--- src/rtl/ws2812_bit_enc.sv ---
// WS2812 single-bit NRZ line encoder: one bit per bit_rdy_in, one bit_done_out pulse per bit period.
// Optional one-entry skid buffer for requests arriving mid-bit: define WS2812_BIT_ENC_SKID_EN.
module ws2812_bit_enc #(
    parameter int unsigned T0H_CNT  = 80,
    parameter int unsigned T1H_CNT  = 160,
    parameter int unsigned TBIT_CNT = 250
) (
    input  logic clk_in,
    input  logic rst_in,
    input  logic bit_rdy_in,
    input  logic bit_data_in,
    output logic bit_done_out,
    output logic dout_out,
    output logic busy_out,
    output logic overrun_out
);

    localparam int unsigned CNT_W = 16;
    localparam logic [CNT_W-1:0] T0H      = CNT_W'(T0H_CNT);
    localparam logic [CNT_W-1:0] T1H      = CNT_W'(T1H_CNT);
    localparam logic [CNT_W-1:0] CNT_LAST = CNT_W'(TBIT_CNT - 1);

    localparam logic [0:0] ST_IDLE = 1'b0;
    localparam logic [0:0] ST_SEND = 1'b1;

    logic [0:0]       state_q, state_d;
    logic [CNT_W-1:0] cnt_q, cnt_d;
    logic             bit_q, bit_d;
    logic             dout_d, busy_d, done_d, ovr_d;
`ifdef WS2812_BIT_ENC_SKID_EN
    logic             skid_vld_q, skid_vld_d;
    logic             skid_bit_q, skid_bit_d;
`endif

    // Next-state logic; outputs are registered images of the current bit cycle
    always_comb begin
        state_d    = state_q;
        cnt_d      = cnt_q;
        bit_d      = bit_q;
        ovr_d      = 1'b0;
`ifdef WS2812_BIT_ENC_SKID_EN
        skid_vld_d = skid_vld_q;
        skid_bit_d = skid_bit_q;
`endif
        busy_d = (state_q == ST_SEND);
        dout_d = busy_d && (cnt_q < (bit_q ? T1H : T0H));
        done_d = busy_d && (cnt_q == CNT_LAST);

        case (state_q)
            ST_IDLE: begin
                if (bit_rdy_in) begin
                    state_d = ST_SEND;
                    cnt_d   = '0;
                    bit_d   = bit_data_in;
                end
            end
            ST_SEND: begin
                if (cnt_q == CNT_LAST) begin
                    // Final cycle: chain the next bit with zero gap if one is available
`ifdef WS2812_BIT_ENC_SKID_EN
                    if (skid_vld_q) begin
                        cnt_d      = '0;
                        bit_d      = skid_bit_q;
                        skid_vld_d = bit_rdy_in;
                        skid_bit_d = bit_data_in;
                    end else
`endif
                    if (bit_rdy_in) begin
                        cnt_d = '0;
                        bit_d = bit_data_in;
                    end else begin
                        state_d = ST_IDLE;
                        cnt_d   = '0;
                    end
                end else begin
                    cnt_d = cnt_q + CNT_W'(1);
                    if (bit_rdy_in) begin
`ifdef WS2812_BIT_ENC_SKID_EN
                        if (!skid_vld_q) begin
                            skid_vld_d = 1'b1;
                            skid_bit_d = bit_data_in;
                        end else begin
                            ovr_d = 1'b1;
                        end
`else
                        ovr_d = 1'b1;
`endif
                    end
                end
            end
            default: state_d = ST_IDLE;
        endcase
    end

    always_ff @(posedge clk_in) begin
        if (rst_in) begin
            state_q      <= ST_IDLE;
            cnt_q        <= '0;
            bit_q        <= 1'b0;
            dout_out     <= 1'b0;
            busy_out     <= 1'b0;
            bit_done_out <= 1'b0;
            overrun_out  <= 1'b0;
`ifdef WS2812_BIT_ENC_SKID_EN
            skid_vld_q   <= 1'b0;
            skid_bit_q   <= 1'b0;
`endif
        end else begin
            state_q      <= state_d;
            cnt_q        <= cnt_d;
            bit_q        <= bit_d;
            dout_out     <= dout_d;
            busy_out     <= busy_d;
            bit_done_out <= done_d;
            overrun_out  <= ovr_d;
`ifdef WS2812_BIT_ENC_SKID_EN
            skid_vld_q   <= skid_vld_d;
            skid_bit_q   <= skid_bit_d;
`endif
        end
    end

endmodule

--- config.mk ---
export PLATFORM = ihp-sg13g2
export DESIGN_NAME = ws2812_bit_enc
export DESIGN_NICKNAME = d
export VERILOG_FILES = /design/src/rtl/ws2812_bit_enc.sv
export SDC_FILE = /design/constraint.sdc
export NUM_CORES = 1
export LEC_CHECK = 0
export ABC_CLOCK_PERIOD_IN_PS = 1360
export BUFFER_PORTS_ARGS = -buffer_cell sg13g2_buf_4
export CORE_AREA = 35 35 98 101
export DETAILED_ROUTE_END_ITERATION = 12
export DIE_AREA = 0 0 133 136
export PLACE_DENSITY_LB_ADDON = 0.15
export SLEW_MARGIN = 20
export SYNTH_ARGS = -nofsm -noshare
export SYNTH_HDL_FRONTEND = slang
export SYNTH_SLANG_ARGS = --single-unit
--- constraint.sdc ---
create_clock -name clk_in -period 1.36 [get_ports clk_in]
set_input_delay 0.272 -clock clk_in [delete_from_list [all_inputs] [get_ports clk_in]]
set_output_delay 0.272 -clock clk_in [all_outputs]
set_load 0.05 [all_outputs]
==> metrics, run 1 <==
status=completed; WL per Instance=21.1 microns; CP Capture Type=flip-flop; Core ar.=3800 sq um; Syn-to-layout area delta=15.4%; wire length of the first global-routing pass=6.11 mm; worst path bufs/invs=0; Crit path arrival time=1340 ps; Crit path largest cell delay=310 ps; period utilisation layout=91.1%; switch share=16.6%; dpl cell area=2530 sq um; CP top delay family=simple AND/OR/NAND/NOR gates; row cnt=16; crit path time final=1240 ps; DIE AREA=18,100 sq um; Crit-path slowest cell=nand4_1; via/cell ratio=6.42; # Taps=0; Total Routing Usage GR=3.01%; largest net degree at the start of global routing=9; DR DRC count=0; die span in x=133 microns; Reg power frac=75.4%; IO Pins=8; sequential cell area fraction in the yosys report=48.1%; GRT overflow=0; max cap viols=0; Final ANT Viol Nets=0; Initial Util=59.0%; crit start category=flip-flop; total negative slack=0 ps; RSZ-0062 raised after global routing=false; Synth Area per Inst=15.5 sq um; DR vias=1,187; dpl cells=178; kind of critical path=reg -> reg; Nets=189; Total Power=0.00118 W; Distinct cells, synth=28; postcts setup bufs=0; crit-path max FO=8; CTS tree=built; skew final=10.8 ps; Port Buf Inserts=7; Sink Count=22; worst vdd ir=3.24 mV; final hold slack=303 ps; placer congestion estimate=0.464; ANT cells=0; Critical Path RT=1460 ps; switching power=0.000195 W; Skew-Pair Late Insertion Delay=200 ps; Syn Inst Count=145; Reg clk slew, reported paths=70 ps; Top FF cell, synth=dfrbpq_1; post-cts gate resize count=0; Max Freq=808 MHz; Hold Path Class=in -> reg; initial antenna violation count=0; share of cells above drive strength 1=7.57%; CTS Buffer Depth=2; Gate power share=6.4%; Power Density=456 nW/um^2; Pre-antenna DRT Iters=4; Slew headroom=88.1%; Worst Max-Slew Pin Slew=298 ps; Finished Layout Cells=185; warnings from Yosys=1; endpoints failing hold=0; synthesized area=2240 sq um; DPL Wire Length=3.01 mm; clock root cell=buf_2; vias in the first global route=1,070; design internal power=0.000984 W; Finished Cell Area=2590 sq um; max-slew violation count=0; Yosys reg bits=22; leading cell types in the layout, fill and taps excluded=22 x dfrbpq_1, 22 x tiehi, 18 x o21ai_1; Initial DRC Count=97; Lkg Pwr=84.4 nW; Post-CTS Hold Fix Bufs=0; cts bufs inserted=5; Clock Power Share=18.2%; Post-Route WL=3.90 mm; die height=136 microns; final setup fails=0; max-fanout violation count=0; Max H-tree Level=2; crit-path cells=nand4_1 > nor4_2 > a221oi_1 > nand2b_1
## sequential cells by signal (all words and copies together) (netlist names)
name and count:
overrun_out 1, bit_done_out 1, cnt_q 16, busy_out 1, bit_q 1, dout_out 1, busy_d 1
## power by group through the flow
stage	logic [W]	clock network (W)	registers [W]
2_1_floorplan	0.0000415	0	0.000910
3_3_place_gp	0.0000721	0	0.000905
3_5_place_dp	0.0000728	0	0.000906
4_1_cts	0.0000732	0.000222	0.000889
5_1_grt	0.0000822	0.000243	0.000888
6_report	0.0000752	0.000214	0.000889
## metrics by stage
step	setup WS, ps	util [%]
finish	122	68.0
global route	50.2	68.0
CTS	139	68.0
detailed placement	159	66.6
global placement	187	66.6
floorplan	322	-
## layout make-up
| class | instances | area [sq um] |
|---|---|---|
| Tie cell | 22 | 160 |
| Inverter | 11 | 59.9 |
| Sequential cell | 22 | 1080 |
| Clock inverter | 2 | 10.9 |
| Timing Repair Buffer | 17 | 174 |
| Clock buffer | 5 | 45.4 |
| Fill cell | 197 | 1220 |
| Multi-Input combinational cell | 106 | 1060 |
## worst min-delay path, stage by stage
cell and delay (ps):
buf_4 70, inv_1 70, nor2_1 50
## path summary, 6_finish.rpt
check	startpoint	to	slack, ps	cells after the start
worst max-delay path	cnt_q[1]	cnt_q[15]	120	4
worst min-delay path	bit_rdy_in	overrun_out	300	3
worst max register to register	cnt_q[1]	cnt_q[15]	120	4
worst min register to register	cnt_q[5]	cnt_q[5]	360	2
## cells in the mapped netlist (all sizes together) (3+ instances only)
cell,number,area (sq um)
o21ai,18,163
nand2b,3,27.2
and2,3,27.2
nor2,7,50.8
or4,3,43.5
nand2,11,79.8
nor3,7,70.8
a21oi,10,90.7
dfrbpq,22,1080
nand3,8,72.6
nand4,10,109
buf,5,38.1
and3,3,38.1
inv,11,59.9
nor4,5,65.3
nor2b,3,27.2
xnor2,3,43.5
## cells by family after synthesis
group	after synthesis	share of synthesized area [%]
multiplexers	1	0.809
AND/OR/NAND/NOR	69	30.3
buffers and inverters	16	4.37
XOR/XNOR	3	1.94
other	1	0.324
flip-flops	22	48.1
AO/OA/AOI/OAI	33	14.2
## per-layer routing
layer   wire (microns)  vias up  GRT usage, %
Metal1               -      597             -
Metal2            1920      560          7.10
Metal3            1900       30          5.16
Metal4              89        0             0
Metal5               0        -             0
No activity file was read; power rests on OpenSTA's default activity.
==> run 2, diff against run 1 <==
--- a/config.mk
+++ b/config.mk
@@ -6,10 +6,10 @@
 export NUM_CORES = 1
 export LEC_CHECK = 0
 export ABC_CLOCK_PERIOD_IN_PS = 1360
-export BUFFER_PORTS_ARGS = -buffer_cell sg13g2_buf_4
 export CORE_AREA = 35 35 98 101
 export DETAILED_ROUTE_END_ITERATION = 12
 export DIE_AREA = 0 0 133 136
+export DONT_BUFFER_PORTS = 1
 export PLACE_DENSITY_LB_ADDON = 0.15
 export SLEW_MARGIN = 20
 export SYNTH_ARGS = -nofsm -noshare
==> metrics, run 2 (synthesis gave the netlist of run 1 again) <==
Biggest register=cnt_q; DR DRC count=0; leading cell types in the layout, fill and taps excluded=22 x dfrbpq_1, 22 x tiehi, 18 x o21ai_1; wire length of the first global-routing pass=6.22 mm; WL per Instance=20.9 microns; final setup fails=0; cts bufs inserted=5; Core ar.=3800 sq um; FILL cells=201; die span in x=133 microns; max-fanout violation count=0; Sink Count=22; endpoints failing hold=0; Worst Max-Slew Pin Slew=304 ps; Port Buf Inserts=0; FF-to-FF Start=cnt_q[4]; CTS Buffer Depth=2; worst reg2reg path depth=4; IO Pins=8; Crit path arrival time=1300 ps; worst path bufs/invs=0; status=completed; GRT overflow=0; Pre-antenna DRT Iters=4; Crit-path slowest cell=nand4_1; Max H-tree Level=2; post-cts gate resize count=0; share of cells above drive strength 1=3.95%; worst vdd ir=3.10 mV; Crit path largest cell delay=310 ps; pre-CTS WS=173 ps; Skew-Pair Late Insertion Delay=200 ps; Max Freq=812 MHz; slack of the critical path=129 ps; crit path time final=1230 ps; Worst Hold End=cnt_q[0]; Lkg Pwr=90.5 nW; ANT cells=0; initial antenna violation count=0; CP top delay family=simple AND/OR/NAND/NOR gates; crit-path cells=nand4_1 > or3_1 > or4_1 > o21ai_1; DIE AREA=18,100 sq um; kind of critical path=reg -> reg; Power Density=470 nW/um^2; crit start category=flip-flop; Final ANT Viol Nets=0; Hold Path Origin=rst_in; Post-Route WL=3.70 mm; max cap viols=0; Syn-to-layout area delta=10.5%; crit-path max FO=8; total negative slack=0 ps; postcts setup bufs=0; period utilisation layout=90.5%; hold depth=1; DR vias=1,070; clock root cell=buf_2; placer congestion estimate=0.477; Total Power=0.00116 W; max-slew violation count=0; CTS tree=built; Initial Util=59.0%; row cnt=16; largest net degree at the start of global routing=11; max FFs per register=16; # Taps=0; CP Capture Type=flip-flop; via/cell ratio=6.05; Slew headroom=87.9%; Hold Path Class=in -> reg; Total Routing Usage GR=3.00%; Nets=181; DPL Wire Length=2.86 mm; RSZ-0062 raised after global routing=false; FF-to-FF End=cnt_q[11]; vias in the first global route=1,089; Post-CTS Hold Fix Bufs=0; skew final=9.57 ps; Reg2Reg Setup Slack=130 ps; Final Util=65.2%; Reg clk slew, reported paths=70 ps; die height=136 microns; Critical Path RT=1430 ps; Initial DRC Count=83
[run 2: how the worst max path moves through the flow]
stage,startpoint,endpoint,depth (start not counted)
3_3_place_gp,cnt_q[4],cnt_q[11],4
5_1_grt,cnt_q[3],cnt_q[11],4
6_report,cnt_q[4],cnt_q[11],4
2_1_floorplan,cnt_q[4],cnt_q[11],4
4_1_cts,cnt_q[4],cnt_q[11],4
3_5_place_dp,cnt_q[4],cnt_q[11],4
[run 2: per-layer routing]
metal | routed length, microns | vias up | share of wire [%] | track usage (%)
Metal5 | 0 | - | 0 | 0
Metal4 | 54 | 0 | 1.5 | 0
Metal3 | 1770 | 10 | 48 | 5.10
Metal2 | 1880 | 477 | 51 | 7.12
Metal1 | - | 583 | - | -
[run 2: area by class of cell]
cell class	count	area [sq um]	share of cell area, %
sequential	22	1080	43.5
multi-input combinational	106	1060	42.8
tie	22	160	6.44
timing repair buffer	9	65.3	2.64
inverter	11	59.9	2.42
clock buffer	5	45.4	1.83
clock inverter	2	10.9	0.439
[run 2: report_power, final]
group | switching [W] | total (W) | internal [W]
Clock | 0.000137 | 0.000215 | 0.0000780
Sequential | 0.0000138 | 0.000896 | 0.000883
Combinational | 0.0000389 | 0.0000534 | 0.0000145
Total | 0.000189 | 0.00116 | 0.000975
[run 2: stage by stage]
step / cell area [sq um] / hold WS [ps] / std cells
global placement: 2420 / 317 / 170
CTS: 2480 / 112 / 177
finish: 2480 / 117 / 177
global route: 2480 / 95.9 / 177
detailed placement: 2420 / 332 / 170
floorplan: 2400 / 299 / 166
